===== config.mk =====
export PLATFORM = asap7
export DESIGN_NAME = alu_arbiter_flat
export DESIGN_NICKNAME = d
export VERILOG_FILES = /design/src/rtl/alu_arbiter_pkg.sv /design/src/rtl/alu_arbiter_if.sv /design/src/rtl/alu_arbiter_rr_arbiter.sv /design/src/rtl/alu_arbiter.sv /design/src/flat_wrapper.sv
export SDC_FILE = /design/constraint.sdc
export NUM_CORES = 1
export LEC_CHECK = 0
export BUFFER_PORTS_ARGS = -buffer_cell BUFx2_ASAP7_75t_R
export CAP_MARGIN = 20
export CORE_ASPECT_RATIO = 0.6
export CORE_MARGIN = 2
export CORE_UTILIZATION = 54
export CORNER = TC
export DETAILED_ROUTE_END_ITERATION = 8
export PLACE_DENSITY_LB_ADDON = 0.05
export SETUP_SLACK_MARGIN = 5.0
export SLEW_MARGIN = 5
export SYNTH_ARGS = -nofsm -noshare
export SYNTH_HDL_FRONTEND = slang
export SYNTH_SLANG_ARGS = --single-unit

===== constraint.sdc =====
# times in ps, capacitances in fF
create_clock -name clk -period 430 [get_ports clk]
set_input_delay 86 -clock clk [delete_from_list [all_inputs] [get_ports clk]]
set_output_delay 86 -clock clk [all_outputs]
set_load 0.5 [all_outputs]

===== src/rtl/alu_arbiter_pkg.sv =====
`default_nettype none
// ============================================================================
//  Module   : alu_pkg
//  Brief    : ALU opcode constants, arbiter state encoding and default width.
//  Revision : 1.0
// ============================================================================
package alu_pkg;

    localparam int ALU_WIDTH = 32;

    typedef logic [2:0] aluop_t;

    localparam aluop_t ALUOP_ADD     = 3'd0;
    localparam aluop_t ALUOP_SUB     = 3'd1;
    localparam aluop_t ALUOP_AND     = 3'd2;
    localparam aluop_t ALUOP_OR      = 3'd3;
    localparam aluop_t ALUOP_SLL     = 3'd4;
    localparam aluop_t ALUOP_SRL     = 3'd5;
    localparam aluop_t ALUOP_SLT     = 3'd6;
    localparam aluop_t ALUOP_ILLEGAL = 3'd7;

    localparam logic [1:0] ST_IDLE = 2'd0;
    localparam logic [1:0] ST_EXEC = 2'd1;
    localparam logic [1:0] ST_CAPT = 2'd2;
    localparam logic [1:0] ST_RESP = 2'd3;

endpackage
`default_nettype wire


===== src/rtl/alu_arbiter_if.sv =====
`default_nettype none
// ============================================================================
//  Module   : alu_arbiter_if
//  Brief    : Requester-side request/response bundle for alu_arbiter.
//  Revision : 1.0
// ============================================================================
interface alu_arbiter_if #(
    parameter int NREQ  = 2,
    parameter int WIDTH = alu_pkg::ALU_WIDTH
);
    logic [NREQ-1:0]       req_valid;
    logic [NREQ-1:0]       req_ready;
    logic [3*NREQ-1:0]     req_op;
    logic [WIDTH*NREQ-1:0] req_a;
    logic [WIDTH*NREQ-1:0] req_b;
    logic [NREQ-1:0]       rsp_valid;
    logic [NREQ-1:0]       rsp_ready;
    logic [WIDTH-1:0]      rsp_data;
    logic                  rsp_zero;
    logic                  rsp_err;

    modport master (
        output req_valid, req_op, req_a, req_b, rsp_ready,
        input  req_ready, rsp_valid, rsp_data, rsp_zero, rsp_err
    );

    modport slave (
        input  req_valid, req_op, req_a, req_b, rsp_ready,
        output req_ready, rsp_valid, rsp_data, rsp_zero, rsp_err
    );
endinterface
`default_nettype wire


===== src/rtl/alu_arbiter_rr_arbiter.sv =====
`default_nettype none
// ============================================================================
//  Module   : rr_arbiter
//  Brief    : Combinational round-robin pick: first request at or above ptr.
//  Revision : 1.0
// ============================================================================
module rr_arbiter #(
    parameter int NREQ = 2,
    parameter int IDXW = $clog2(NREQ)
) (
    input  logic [NREQ-1:0] req,
    input  logic [IDXW-1:0] ptr,
    output logic [NREQ-1:0] grant,
    output logic [IDXW-1:0] grant_idx,
    output logic            grant_any
);

    always_comb begin
        int k;
        k         = 0;
        grant     = '0;
        grant_idx = '0;
        grant_any = 1'b0;
        for (int off = 0; off < NREQ; off++) begin
            k = int'(ptr) + off;
            if (k >= NREQ) begin
                k = k - NREQ;
            end
            if (!grant_any && req[k]) begin
                grant_any = 1'b1;
                grant_idx = IDXW'(k);
                grant[k]  = 1'b1;
            end
        end
    end

endmodule
`default_nettype wire


===== src/rtl/alu_arbiter.sv =====
`default_nettype none
// ============================================================================
//  Module   : alu_arbiter
//  Brief    : Round-robin sharing of one registered ALU among NREQ requesters.
//             Optional per-requester response counters: ALU_ARB_PERF_EN.
//  Revision : 1.0
// ============================================================================
module alu_arbiter
    import alu_pkg::*;
#(
    parameter int NREQ  = 2,
    parameter int WIDTH = ALU_WIDTH
) (
    input  logic               clk,
    input  logic               rst_n,
    alu_arbiter_if.slave       bus,
    output logic [WIDTH-1:0]   alu_in1,
    output logic [WIDTH-1:0]   alu_in2,
    output logic [2:0]         alu_op,
    input  logic [WIDTH-1:0]   alu_out,
    input  logic               alu_zero,
`ifdef ALU_ARB_PERF_EN
    output logic [32*NREQ-1:0] grant_cnt,
`endif
    output logic               busy
);

    localparam int IDXW = $clog2(NREQ);

    logic [1:0]       state_q,    state_d;
    logic [IDXW-1:0]  rr_ptr_q,   rr_ptr_d;
    logic [IDXW-1:0]  grant_q,    grant_d;
    logic [WIDTH-1:0] alu_in1_q,  alu_in1_d;
    logic [WIDTH-1:0] alu_in2_q,  alu_in2_d;
    logic [2:0]       alu_op_q,   alu_op_d;
    logic [WIDTH-1:0] rsp_data_q, rsp_data_d;
    logic             rsp_zero_q, rsp_zero_d;
    logic             rsp_err_q,  rsp_err_d;

    logic [NREQ-1:0]  gnt_vec;
    logic [IDXW-1:0]  gnt_idx;
    logic             gnt_any;
    logic [2:0]       sel_op;
    logic [WIDTH-1:0] sel_a;
    logic [WIDTH-1:0] sel_b;

`ifdef ALU_ARB_PERF_EN
    logic [31:0] cnt_q [NREQ];
    logic [31:0] cnt_d [NREQ];
`endif

    rr_arbiter #(
        .NREQ (NREQ),
        .IDXW (IDXW)
    ) u_rr (
        .req       (bus.req_valid),
        .ptr       (rr_ptr_q),
        .grant     (gnt_vec),
        .grant_idx (gnt_idx),
        .grant_any (gnt_any)
    );

    assign sel_op = bus.req_op[3*int'(gnt_idx) +: 3];
    assign sel_a  = bus.req_a[WIDTH*int'(gnt_idx) +: WIDTH];
    assign sel_b  = bus.req_b[WIDTH*int'(gnt_idx) +: WIDTH];

    always_comb begin
        state_d    = state_q;
        rr_ptr_d   = rr_ptr_q;
        grant_d    = grant_q;
        alu_in1_d  = alu_in1_q;
        alu_in2_d  = alu_in2_q;
        alu_op_d   = alu_op_q;
        rsp_data_d = rsp_data_q;
        rsp_zero_d = rsp_zero_q;
        rsp_err_d  = rsp_err_q;
`ifdef ALU_ARB_PERF_EN
        cnt_d      = cnt_q;
`endif
        case (state_q)
            ST_IDLE: begin
                if (gnt_any) begin
                    grant_d = gnt_idx;
                    // Illegal ops bypass the ALU so its inputs keep the last legal launch.
                    if (sel_op == ALUOP_ILLEGAL) begin
                        rsp_data_d = '0;
                        rsp_zero_d = 1'b0;
                        rsp_err_d  = 1'b1;
                        state_d    = ST_RESP;
                    end else begin
                        alu_in1_d  = sel_a;
                        alu_in2_d  = sel_b;
                        alu_op_d   = sel_op;
                        rsp_err_d  = 1'b0;
                        state_d    = ST_EXEC;
                    end
                end
            end
            ST_EXEC: begin
                state_d = ST_CAPT;
            end
            ST_CAPT: begin
                rsp_data_d = alu_out;
                rsp_zero_d = alu_zero;
                state_d    = ST_RESP;
            end
            ST_RESP: begin
                if (bus.rsp_ready[grant_q]) begin
                    state_d  = ST_IDLE;
                    rr_ptr_d = (int'(grant_q) == NREQ - 1) ? '0 : grant_q + 1'b1;
`ifdef ALU_ARB_PERF_EN
                    cnt_d[grant_q] = cnt_q[grant_q] + 32'd1;
`endif
                end
            end
            default: begin
                state_d = ST_IDLE;
            end
        endcase
    end

    always_ff @(posedge clk) begin
        if (!rst_n) begin
            state_q    <= ST_IDLE;
            rr_ptr_q   <= '0;
            grant_q    <= '0;
            alu_in1_q  <= '0;
            alu_in2_q  <= '0;
            alu_op_q   <= '0;
            rsp_data_q <= '0;
            rsp_zero_q <= 1'b0;
            rsp_err_q  <= 1'b0;
`ifdef ALU_ARB_PERF_EN
            for (int i = 0; i < NREQ; i++) begin
                cnt_q[i] <= '0;
            end
`endif
        end else begin
            state_q    <= state_d;
            rr_ptr_q   <= rr_ptr_d;
            grant_q    <= grant_d;
            alu_in1_q  <= alu_in1_d;
            alu_in2_q  <= alu_in2_d;
            alu_op_q   <= alu_op_d;
            rsp_data_q <= rsp_data_d;
            rsp_zero_q <= rsp_zero_d;
            rsp_err_q  <= rsp_err_d;
`ifdef ALU_ARB_PERF_EN
            cnt_q      <= cnt_d;
`endif
        end
    end

    generate
        for (genvar i = 0; i < NREQ; i++) begin : g_hs
            assign bus.req_ready[i] = (state_q == ST_IDLE) && gnt_vec[i];
            assign bus.rsp_valid[i] = (state_q == ST_RESP) && (int'(grant_q) == i);
        end
`ifdef ALU_ARB_PERF_EN
        for (genvar i = 0; i < NREQ; i++) begin : g_cnt
            assign grant_cnt[32*i +: 32] = cnt_q[i];
        end
`endif
    endgenerate

    assign bus.rsp_data = rsp_data_q;
    assign bus.rsp_zero = rsp_zero_q;
    assign bus.rsp_err  = rsp_err_q;
    assign alu_in1      = alu_in1_q;
    assign alu_in2      = alu_in2_q;
    assign alu_op       = alu_op_q;
    assign busy         = (state_q != ST_IDLE);

endmodule
`default_nettype wire

===== src/flat_wrapper.sv =====
// flat-port wrapper written by rule: the top's interface ports become plain ports
module alu_arbiter_flat import alu_pkg::*;
#(
    parameter int NREQ  = 2,
    parameter int WIDTH = ALU_WIDTH
)
  (clk, rst_n, alu_in1, alu_in2, alu_op, alu_out, alu_zero, busy, bus_req_valid, bus_req_op, bus_req_a, bus_req_b, bus_rsp_ready, bus_req_ready, bus_rsp_valid, bus_rsp_data, bus_rsp_zero, bus_rsp_err);
  alu_arbiter_if #(.NREQ(NREQ), .WIDTH(WIDTH)) bus_i ();
  input  logic clk;
  input  logic rst_n;
  output logic [WIDTH-1:0] alu_in1;
  output logic [WIDTH-1:0] alu_in2;
  output logic [2:0] alu_op;
  input  logic [WIDTH-1:0] alu_out;
  input  logic alu_zero;
  output logic busy;
  input wire logic [$bits(bus_i.req_valid)-1:0] bus_req_valid;
  input wire logic [$bits(bus_i.req_op)-1:0] bus_req_op;
  input wire logic [$bits(bus_i.req_a)-1:0] bus_req_a;
  input wire logic [$bits(bus_i.req_b)-1:0] bus_req_b;
  input wire logic [$bits(bus_i.rsp_ready)-1:0] bus_rsp_ready;
  output wire logic [$bits(bus_i.req_ready)-1:0] bus_req_ready;
  output wire logic [$bits(bus_i.rsp_valid)-1:0] bus_rsp_valid;
  output wire logic [$bits(bus_i.rsp_data)-1:0] bus_rsp_data;
  output wire logic [$bits(bus_i.rsp_zero)-1:0] bus_rsp_zero;
  output wire logic [$bits(bus_i.rsp_err)-1:0] bus_rsp_err;
  assign bus_i.req_valid = bus_req_valid;
  assign bus_i.req_op = bus_req_op;
  assign bus_i.req_a = bus_req_a;
  assign bus_i.req_b = bus_req_b;
  assign bus_i.rsp_ready = bus_rsp_ready;
  assign bus_req_ready = bus_i.req_ready;
  assign bus_rsp_valid = bus_i.rsp_valid;
  assign bus_rsp_data = bus_i.rsp_data;
  assign bus_rsp_zero = bus_i.rsp_zero;
  assign bus_rsp_err = bus_i.rsp_err;
  alu_arbiter #(.NREQ(NREQ), .WIDTH(WIDTH)) u_core (.clk(clk), .rst_n(rst_n), .bus(bus_i), .alu_in1(alu_in1), .alu_in2(alu_in2), .alu_op(alu_op), .alu_out(alu_out), .alu_zero(alu_zero), .busy(busy));
endmodule

# --- Word-level counts from Yosys, hierarchy flattened ---
# Cells that the tools add are included.
classes:
  add_sub_neg: 4
  multipliers: 1
  magnitude_cmp: 7
  n_eq_ne: 7
  n_shift: 3
  n_mux: 32
  bitwise_logic: 3
  n_reduce_logical: 16
op_table:
  columns: ["op", "count"]
  rows:
  - ["$mux 32", 4]
  - ["$shiftx 64x7->32", 2]
  - ["$ge 32x1->1 const B", 2]
  - ["$lt 32x3->1 const B", 2]
  - ["$pmux 32 s2", 1]
  - ["$shiftx 6x32->3", 1]
  - ["$mux 1", 18]
  - ["$mux 2", 5]
  - ["$pmux 2 s4", 1]
  - ["$logic_and 1x1->1", 7]
  - ["$ne 2x1->1 const B", 3]
  - ["$reduce_and 2->1", 3]
  - ["$reduce_and 3->1", 2]
  - ["$eq 2x2->1 const B", 2]
  - ["$reduce_bool 2->1", 2]
  - ["$eq 3x3->1 const B", 1]
  - ["$mul 2x1->3 const A", 1]
  - ["$sub 1x2->3 const B", 1]
  - ["$sub 2x2->3 const B", 1]
  - ["$add 1x1->2 const B", 1]
  - ["$demux 1 s1", 2]
  - ["$eq 2x1->1 const B", 1]
  - ["$ge 1x2->1 const B", 1]
  - ["$ge 2x2->1 const B", 1]
  - ["7 further kinds", 8]
word_totals:
  reg_bits: 105
  input_bits: 173
  output_inout_bits: 106
  wordCells: 82

# --- Depth between registers and ports, before layout ---
# Gate-level depths: netlist (run 1).
depth:
  ltp_word: 15
  depth_mapped: 7
  depth_no_buf: 5

# --- Cells and area by module ---
# A second synthesis (run 1) with hierarchy kept.
unflattened:
  hier_cells: 638
  hier_area_um2: 75.743
by_module_without_submodules:
  columns: ["module", "instances", "cells_each", "area_each_um2", "seq_area_each_um2"]
  rows:
  - ["alu_arbiter", 1, 633, 75.277, 30.618]
  - ["rr_arbiter", 1, 5, 0.467, 0.000]

# --- Least setup slack after synthesis (run 1) ---
# OpenSTA, ideal clock, no wires.
synth_timing:
  path_kind: "input to register"
  from: "in bus_req_valid[1]"
  to: "reg u_core.alu_in1_q[27] (netlist: u_core.alu_in1[27])"
  setup_time_ps: 18.1
  arrival_time_ps: 280.6
  required_ps: 411.9
  slack_ps: 131.3
  stages: 7
  n_path_buf: 3
  path_cell_list: "BUFx4f INVx1 OR5x1 NAND2x1 BUFx3 BUFx4f OA221x2"
synth_between:
  elab_chain_cells: 12
  elab_cells_between_ends: 18
  classes_between: "mul (1); eq/ne (1); shift (2); mux (10); bitwise (1); reduce/logical (3)"
synth_lines:
  columns: ["element", "line", "text"]
  rows:
  - ["start, declared", "flat_wrapper.sv:17", "input wire logic [$bits(bus_i.req_valid)-1:0] bus_req_valid;"]
  - ["$mux 1 (implied by the code) (3 in series)", "alu_arbiter_rr_arbiter.sv:29", "if (!grant_any && req[k]) begin"]
  - ["$mux 1", "alu_arbiter_rr_arbiter.sv:29", null]
  - ["$logic_not 1->1", "alu_arbiter_rr_arbiter.sv:29", null]
  - ["$logic_and 1x1->1", "alu_arbiter_rr_arbiter.sv:29", null]
  - ["$mux 1", "alu_arbiter_rr_arbiter.sv:29", null]
  - ["$mul 2x1->3", "alu_arbiter.sv:63", "assign sel_op = bus.req_op[3*int'(gnt_idx) +: 3];"]
  - ["$shiftx 6x32->3", "alu_arbiter.sv:63", null]
  - ["$eq 3x3->1", "alu_arbiter.sv:85", "if (sel_op == ALUOP_ILLEGAL) begin"]
  - ["$not 1->1 (no line)", null, null]
  - ["$reduce_and 3->1 (no line)", null, null]
  - ["end signal, assigned", "alu_arbiter.sv:142", "alu_in1_q <= alu_in1_d;"]
  - ["end, declared", "alu_arbiter.sv:33", "logic [WIDTH-1:0] alu_in1_q, alu_in1_d;"]
# Several ways; a longest one is shown, not always the timed one. The select of a mux whose other input is x is not followed.
# A chain may end at the register's enable or synchronous reset.

# --- Final worst setup path (run 1) ---
layout_timing:
  from: "reg u_core.state_q[0]"
  to: "out bus_rsp_valid[0]"
layout_between:
  elab_chain_cells: 2
layout_lines:
  columns: ["element", "line", "text"]
  rows:
  - ["start, declared", "alu_arbiter.sv:30", "logic [1:0] state_q, state_d;"]
  - ["start signal, assigned", "alu_arbiter.sv:139", "state_q <= state_d;"]
  - ["$eq 2x2->1", "alu_arbiter.sv:157", "assign bus.rsp_valid[i] = (state_q == ST_RESP) && (int'(grant_q) == i);"]
  - ["$logic_and 1x1->1", "alu_arbiter.sv:157", null]
  - ["end, declared", "flat_wrapper.sv:23", "output wire logic [$bits(bus_i.rsp_valid)-1:0] bus_rsp_valid;"]
# No other way between the ends.

==> results of run 1 <==
-- logic make-up after synthesis --
logic type | share of synthesized area [%]
AO/OA/AOI/OAI | 35.1
buffers and inverters | 12.7
AND/OR/NAND/NOR | 15.8
flip-flops | 36.3
-- routing by layer --
layer / vias to the layer above / part of all wire [%] / global-route usage, %
M3: 670 / 40 / 17.4
M2: 3587 / 32 / 20.6
M7: - / 0 / 0
M5: 0 / 9.2 / 5.37
M6: 0 / 0 / 0
M1: 2676 / - / -
M4: 165 / 18 / 8.53
-- registers in the layout, summed over array words and instances (netlist names) --
register,flops
u_core.bus.rsp_err,1
u_core.bus.rsp_data,32
u_core.bus.rsp_zero,1
u_core.state_q,2
u_core.alu_in2,32
u_core.rr_ptr_q,1
u_core.grant_q,1
u_core.alu_in1,32
u_core.alu_op,3
-- final cells by class --
class,count,area [um^2]
clock buffers,13,1.98
clock inverters,2,0.175
fillers,808,47.1
inverters,110,4.81
multi-input cells,336,43.0
flip-flops and latches,105,30.6
well taps,70,2.04
repair buffers,293,21.9
-- worst max-delay path by stage --
stage	startpoint	endpoint	cells after the start
after floorplan	bus_req_valid[1]	u_core.alu_in1[27]	7
after global placement	bus_req_valid[0]	u_core.alu_in1[2]	6
after detailed placement	bus_req_valid[0]	u_core.alu_in2[24]	6
after CTS	u_core.state_q[0]	bus_rsp_valid[0]	4
after global routing	u_core.state_q[0]	bus_rsp_valid[0]	4
final	u_core.state_q[0]	bus_rsp_valid[0]	4
-- cells in the final DEF (no fill, tap or decap), types with 2 or more instances in the layout --
master    Yosys  final
INVx1       110    110
OR3x1         4      4
BUFx2        55    278
DFFHQNx1    105    105
NOR2x1        2      2
BUFx4         0      9
AO21x1       42     42
OA21x2        5      5
AND2x2       70     70
OAI21x1       3      3
BUFx6f        1      5
OA221x2      65     65
AO221x1      64     64
BUFx24        0      2
NAND2x1       5      5
OA211x2       5      5
AND3x1       68     68
BUFx3         4     11
-- worst register-to-register path: stages (launching register included) --
cell	delay, ps
DFFHQNx1	68
AND2x2	35
OR5x1	58
AND3x2	52
BUFx6f	50
OA221x2	59
-- synth_stat cells (all sizes together) --
cell type / n / area share, %
OR2: 1 / 0.10
INV: 110 / 5.7
AND3: 69 / 7.2
BUF: 68 / 7.0
OA221: 65 / 18
OR3: 4 / 0.42
OR5: 1 / 0.14
DFFHQN: 105 / 36
AO221: 64 / 11
AND2: 70 / 7.3
AO21: 42 / 4.4
OA211: 5 / 0.69
NOR2: 2 / 0.21
OAI21: 3 / 0.42
OA21: 5 / 0.61
NAND2: 5 / 0.52
-- through the flow --
stage          hold slack, ps  cell area [um^2]  power [mW]  worst slack [ps]  std cells
2_1_floorplan            74.9              84.3       0.552               131        619
3_3_place_gp             75.7               102       0.620              77.5        914
3_5_place_dp             77.3               102       0.625              70.9        914
4_1_cts                  60.4               104       0.805              84.5        929
5_1_grt                  58.3               104       0.826              75.4        929
6_report                 60.7               104       0.802              87.0        929
-- where the power goes --
part | leakage (nW) | switching (mW) | internal, mW | total (mW)
registers | 23.6 | 0.0104 | 0.339 | 0.350
clock network | 2.92 | 0.0971 | 0.0931 | 0.190
logic | 62.1 | 0.127 | 0.134 | 0.262
total | 88.7 | 0.235 | 0.567 | 0.802
==> results by group, run 1 <==
CTS
  • Resized Gates After CTS: 0
  • Total CTS buffers: 9
  • CTS max path bufs: 2
  • CTS tree: built
  • H-Tree Level Count: 3
  • Clock sink count: 105
  • Root Buffer: BUFx4
  • Setup Buffers After CTS: 0
  • Reg clk slew, reported paths: 36 ps
  • Clk Latency, worst-skew pair: 65 ps
  • Hold Buf Count CTS: 0

Timing
  • Slew margin rel.: 49.1%
  • RSZ-0062 raised after global routing: no
  • Final setup viols: 0
  • Sum Neg Setup Slack: 0 ps
  • Fin Clk Skew: 4.01 ps
  • Measured slew at the worst slew-check pin: 163 ps
  • Final hold violations: 0
  • Min cycle time layout: 343 ps
  • Final period util: 79.8%
  • Max Freq: 2.92 GHz
  • Final slew viol count: 0

Critical path
  • Family with the most delay on the worst path: buffers and inverters
  • R2r setup slk: 107 ps
  • Highest-delay cell along the critical path: DFFHQNx1
  • CP Max Fanout: 38
  • Buf/Inv on CP: 2
  • CP peak stage delay: 58 ps
  • CP arrival: 257 ps
  • Sequence of cells on the critical path: BUFx3 > NOR2x1 > AND2x2 > BUFx2
  • Critical path class: reg -> out
  • CP Data Required Time: 344 ps
  • RR Endpoint: u_core.alu_in2[25]
  • Endpoint type of the worst setup path: output pin
  • Worst setup SP type: flip-flop
  • R2R Path Start: u_core.rr_ptr_q
  • Worst r2r path cells: 5

Logic synthesis
  • Cells after Synth: 619
  • Synth warnings: 1
  • Unique cell type count in the Yosys netlist: 21
  • Synthesized area per cell: 0.136 um^2
  • Sequential-to-total area share from yosys stat: 36.3%
  • Mapped Nets: 792
  • Seq cells post-synth: 105
  • Post-synthesis cell area: 84.3 um^2

Route
  • Routed vias: 7,098
  • Routed wl M3: 986 um
  • Total Wirelength: 2470 um
  • Antenna Nets Post-Route: 0
  • Pre-Repair DR Iteration Count: 6
  • Residual DRC: 0
  • WL M2: 801 um
  • Initial DRC count: 249
  • DR vias/cell: 7.64
  • DR WL M4: 452 um
  • WL/cell: 2.66 um

GRT
  • First-pass GRT wire length: 3660 um
  • Largest net degree at the start of global routing: 70
  • GRT overflow: 0
  • Vias in the first global route: 6,591
  • Overall global routing resource usage: 10.4%

Place
  • Port Buf Inserts: 278
  • Gpl congestion: 0.585
  • DP HPWL: 1850 um

Power and ir drop
  • VDD IR-drop max: 2.79 mV
  • P per Cell Area: 7670 nW/um^2
  • LEAKAGE: 88.7 nW

Floorplan
  • Initial Util: 55.6%
  • Core Box Area: 152 um^2
  • I/O pins: 279
  • Die Y-Extent: 13.7 um
  • FP Rows: 35
  • Chip Width: 20.1 um
  • Die area: 275 um^2

Run
  • Max-cap violations: 0

Final layout
  • Nets: 1,028
  • Layout Utilization: 68.9%
  • Area Growth Syn to Fin: 24.0%
  • Share of layout cells above drive strength 1: 53.0%
  • Ant diodes: 0

Worst hold path
  • Hold wc startpoint: alu_out[4]
  • Worst min path class: in -> reg
  • Worst Hold Path EP: u_core.bus.rsp_data[4]
  • Hold path depth: 4

Status
  • Run status: completed
(Power assumes the default switching activity.)
==> run 2, diff against run 1 <==
- CORE_UTILIZATION: 54 -> 50
- clock period: 430 -> 350 ps (I/O delays scaled with it)
==> results by group, run 2 (synthesis gave the netlist of run 1 again) <==
Route
  • Routed vias: 6,972
  • Initial DRC count: 203
  • WL M2: 892 um
  • DR WL M4: 384 um
  • Pre-Repair DR Iteration Count: 5
  • Routed wl M3: 944 um
  • DR vias/cell: 7.43
  • Antenna Nets Post-Route: 0
  • Total Wirelength: 2410 um
  • WL/cell: 2.57 um
  • Residual DRC: 0

CTS
  • Clock sink count: 105
  • Clk Latency, worst-skew pair: 66 ps
  • Root Buffer: BUFx4
  • CTS tree: built
  • H-Tree Level Count: 3
  • Resized Gates After CTS: 0
  • CTS max path bufs: 2
  • Reg clk slew, reported paths: 29 ps
  • Total CTS buffers: 9
  • Hold Buf Count CTS: 0
  • Setup Buffers After CTS: 0

Critical path
  • CP arrival: 259 ps
  • Critical path class: reg -> out
  • CP Max Fanout: 20
  • Worst setup SP type: flip-flop
  • Endpoint type of the worst setup path: output pin
  • CP Data Required Time: 280 ps

Final layout
  • Register area: 30.6 um^2
  • Filler cells: 891
  • Final std cells w/o fill: 938
  • Leading cell type in the layout, fill and taps excluded: BUFx2
  • Area Growth Syn to Fin: 24.5%
  • Nets: 1,034
  • Multi-input logic area: 43.0 um^2
  • Commonest non-fill, non-tap cells in the layout: BUFx2, INVx1, DFFHQNx1, AND2x2, AND3x1
  • Share of layout cells above drive strength 1: 53.3%
  • Ant diodes: 0

Floorplan
  • Core Box Area: 162 um^2
  • FP Rows: 36
  • Chip Width: 20.8 um
  • Die Y-Extent: 14.1 um
  • I/O pins: 279
  • Initial Util: 52.0%
  • Die area: 292 um^2

Timing
  • Sum Neg Setup Slack: 0 ps
  • Final hold violations: 0
  • Final slew viol count: 0
  • Fin Clk Skew: 4.65 ps
  • RSZ-0062 raised after global routing: no
  • Measured slew at the worst slew-check pin: 151 ps
  • PnR worst setup slack: 20.9 ps
  • Final period util: 94.0%
  • Final setup viols: 0
  • Slew margin rel.: 52.9%
  • Min cycle time layout: 329 ps
  • Max Freq: 3.04 GHz

Power and ir drop
  • P per Cell Area: 9160 nW/um^2
  • LEAKAGE: 89.0 nW
  • Pwr Total: 0.961 mW
  • VDD IR-drop max: 3.84 mV

Place
  • DP HPWL: 1930 um
  • Placed cell count: 922
  • Port Buf Inserts: 278
  • Pre-CTS setup slack: 28.3 ps
  • Gpl congestion: 0.559

GRT
  • Largest net degree at the start of global routing: 59
  • First-pass GRT wire length: 3590 um
  • GRT overflow: 0
  • Vias in the first global route: 6,453
  • Overall global routing resource usage: 9.58%

Run
  • Max-cap violations: 0

Worst hold path
  • Worst min path class: in -> reg

Status
  • Run status: completed
-- run 2: cell count changes in the layout (fill, tap and decap cells not counted) --
cell,before,now
BUFx3,11,16
BUFx10,0,1
BUFx2,278,279
BUFx24,2,1
INVx3,1,2
-- run 2: where the power goes --
| group | switching [mW] | internal, mW |
|---|---|---|
| registers | 0.0128 | 0.417 |
| logic | 0.158 | 0.168 |
| clock network | 0.116 | 0.0899 |
-- run 2: per-layer routing --
metal | GRT usage (%) | vias to the layer above
M1 | - | 2689
M2 | 19.9 | 3506
M3 | 16.2 | 606
M4 | 7.03 | 167
M5 | 4.41 | 2
M6 | 0 | 2
M7 | 0 | -
-- run 2: layout make-up --
cell class | count | share of cell area (%)
Clock buffer | 13 | 1.54
Clock inverter | 3 | 0.236
Inverter | 110 | 4.59
Multi-Input combinational cell | 336 | 41.0
Sequential cell | 105 | 29.2
Tap cell | 72 | 2.00
Timing Repair Buffer | 299 | 21.5
-- run 2: through the flow --
step	util (%)	cell area (um^2)	hold WS, ps
after global routing	64.7	105	38.9
after CTS	64.7	105	40.6
after detailed placement	63.5	103	75.5
after floorplan	-	84.3	74.9
final	64.7	105	41.7
after global placement	63.5	103	75.9
-- run 2: worst paths after layout --
path | startpoint | endpoint | slack (ps) | depth (start not counted)
worst max-delay path | u_core.rr_ptr_q | bus_req_ready[1] | 21 | 4
worst min-delay path | rst_n | u_core.bus.rsp_data[15] | 42 | 2
worst max register to register | u_core.rr_ptr_q | u_core.bus.rsp_err | 46 | 5
worst min register to register | u_core.alu_op[2] | u_core.alu_op[2] | 75 | 2
-- run 2: critical path, cell delays in order (launching register included) --
cell and delay [ps]:
DFFHQNx1 68, NAND2x1 31, BUFx3 39, AND3x1 33, BUFx2 21
==> run 3, diff against run 2 <==
- PLACE_DENSITY: default -> 0.89
- PLACE_DENSITY_LB_ADDON: 0.05 -> default
==> results by group, run 3 (synthesis gave the netlist of run 1 again) <==
Status
  • Run status: completed

Critical path
  • CP peak stage delay: 58 ps
  • CP Max Fanout: 38
  • Worst r2r path cells: 5
  • Endpoint type of the worst setup path: output pin
  • R2r setup slk: 38 ps
  • Critical path class: reg -> out
  • Worst path depth: 4
  • CP arrival: 255 ps
  • CP Data Required Time: 280 ps
  • Family with the most delay on the worst path: buffers and inverters
  • Worst setup SP type: flip-flop
  • Highest-delay cell along the critical path: DFFHQNx1
  • Sequence of cells on the critical path: BUFx3 > NOR2x1 > AND2x2 > BUFx2
  • Buf/Inv on CP: 2

Timing
  • Min cycle time layout: 325 ps
  • Max Freq: 3.08 GHz
  • Sum Neg Setup Slack: 0 ps
  • Final period util: 92.8%
  • Slew margin rel.: 52.1%
  • Measured slew at the worst slew-check pin: 153 ps
  • Final setup viols: 0
  • Fin Clk Skew: 3.67 ps
  • Final slew viol count: 0
  • Final hold violations: 0
  • PnR worst setup slack: 25.2 ps
  • RSZ-0062 raised after global routing: no

Final layout
  • Commonest non-fill, non-tap cells in the layout: BUFx2, INVx1, DFFHQNx1, AND2x2, AND3x1
  • Layout Utilization: 64.8%
  • Nets: 1,034
  • Ant diodes: 0
  • Filler cells: 823
  • Share of layout cells above drive strength 1: 53.3%
  • Register area: 30.6 um^2
  • Multi-input logic area: 43.0 um^2
  • Leading cell type in the layout, fill and taps excluded: BUFx2
  • Area Growth Syn to Fin: 24.8%
  • Design area: 105 um^2

Floorplan
  • Die Y-Extent: 14.1 um
  • FP Rows: 36
  • Initial Util: 52.0%
  • Chip Width: 20.8 um
  • Die area: 292 um^2
  • I/O pins: 279
  • Core Box Area: 162 um^2

Power and ir drop
  • Sequential Power Share: 43.5%
  • Comb pwr share: 32.9%
  • P per Cell Area: 9390 nW/um^2
  • Clk pwr share: 23.6%
  • Cell-internal power: 0.698 mW
  • LEAKAGE: 89.6 nW
  • Sw Pwr: 0.289 mW
  • Sw frac: 29.3%
  • VDD IR-drop max: 4.06 mV

CTS
  • Setup Buffers After CTS: 0
  • H-Tree Level Count: 3
  • Reg clk slew, reported paths: 31 ps
  • Total CTS buffers: 9
  • CTS tree: built
  • Clk Latency, worst-skew pair: 65 ps
  • Hold Buf Count CTS: 0
  • Resized Gates After CTS: 0
  • Clock sink count: 105
  • Root Buffer: BUFx4
  • CTS max path bufs: 2

GRT
  • Largest net degree at the start of global routing: 58
  • Vias in the first global route: 6,498
  • GRT overflow: 0
  • First-pass GRT wire length: 3680 um
  • Overall global routing resource usage: 9.83%

Route
  • WL/cell: 2.63 um
  • DR WL M4: 455 um
  • Antenna Nets Post-Route: 0
  • DR vias/cell: 7.70
  • Routed vias: 7,217
  • Residual DRC: 0
  • Pre-Repair DR Iteration Count: 4
  • Initial DRC count: 274
  • Routed wl M3: 966 um
  • Total Wirelength: 2470 um
  • WL M2: 842 um

Place
  • Pre-CTS setup slack: 37.1 ps
  • DP HPWL: 1920 um
  • Post-place instance area: 103 um^2
  • Gpl congestion: 0.573
  • Port Buf Inserts: 278

Run
  • Max-cap violations: 0

Worst hold path
  • Worst min path class: in -> reg
  • Hold path depth: 2
## run 3: cell types whose count changed in the layout (fill, tap and decap cells not counted)
cell / before / now
BUFx2: 279 / 278
BUFx24: 1 / 2
INVx3: 2 / 1
## run 3: through the flow
stage	cells	total power, mW	hold WS (ps)
2_1_floorplan	619	0.678	74.9
3_3_place_gp	922	0.766	75.5
3_5_place_dp	922	0.770	76.7
4_1_cts	937	0.990	44.2
5_1_grt	937	1.02	42.8
6_report	937	0.988	44.1
## run 3: area by class of cell
class                   count  area share (%)
repair buffers            299            21.4
clock buffers              13            1.89
well taps                  72            2.00
inverters                 110            4.58
multi-input cells         336            40.8
flip-flops and latches    105            29.1
clock inverters             2           0.166
## run 3: routing by layer
metal / GRT usage, % / up-vias / share of wire [%]
M2: 20.8 / 3660 / 34
M1: - / 2688 / -
M4: 7.58 / 172 / 18
M5: 4.31 / 6 / 8.2
M3: 16.3 / 687 / 39
M6: 0 / 4 / 0
M7: 0 / - / 0
## run 3: worst paths after layout
path                                         from                      end
worst max register to register    u_core.rr_ptr_q       u_core.alu_in1[28]
worst min register to register   u_core.alu_op[1]         u_core.alu_op[1]
worst max-delay path            u_core.state_q[0]         bus_rsp_valid[0]
worst min-delay path                        rst_n  u_core.bus.rsp_data[21]
## run 3: power by group through the flow
stage / Sequential (mW) / Combinational [mW] / Clock, mW
floorplan: 0.444 / 0.234 / 0
detailed placement: 0.446 / 0.325 / 0
global placement: 0.445 / 0.321 / 0
global route: 0.431 / 0.341 / 0.245
finish: 0.430 / 0.324 / 0.233
CTS: 0.430 / 0.326 / 0.235
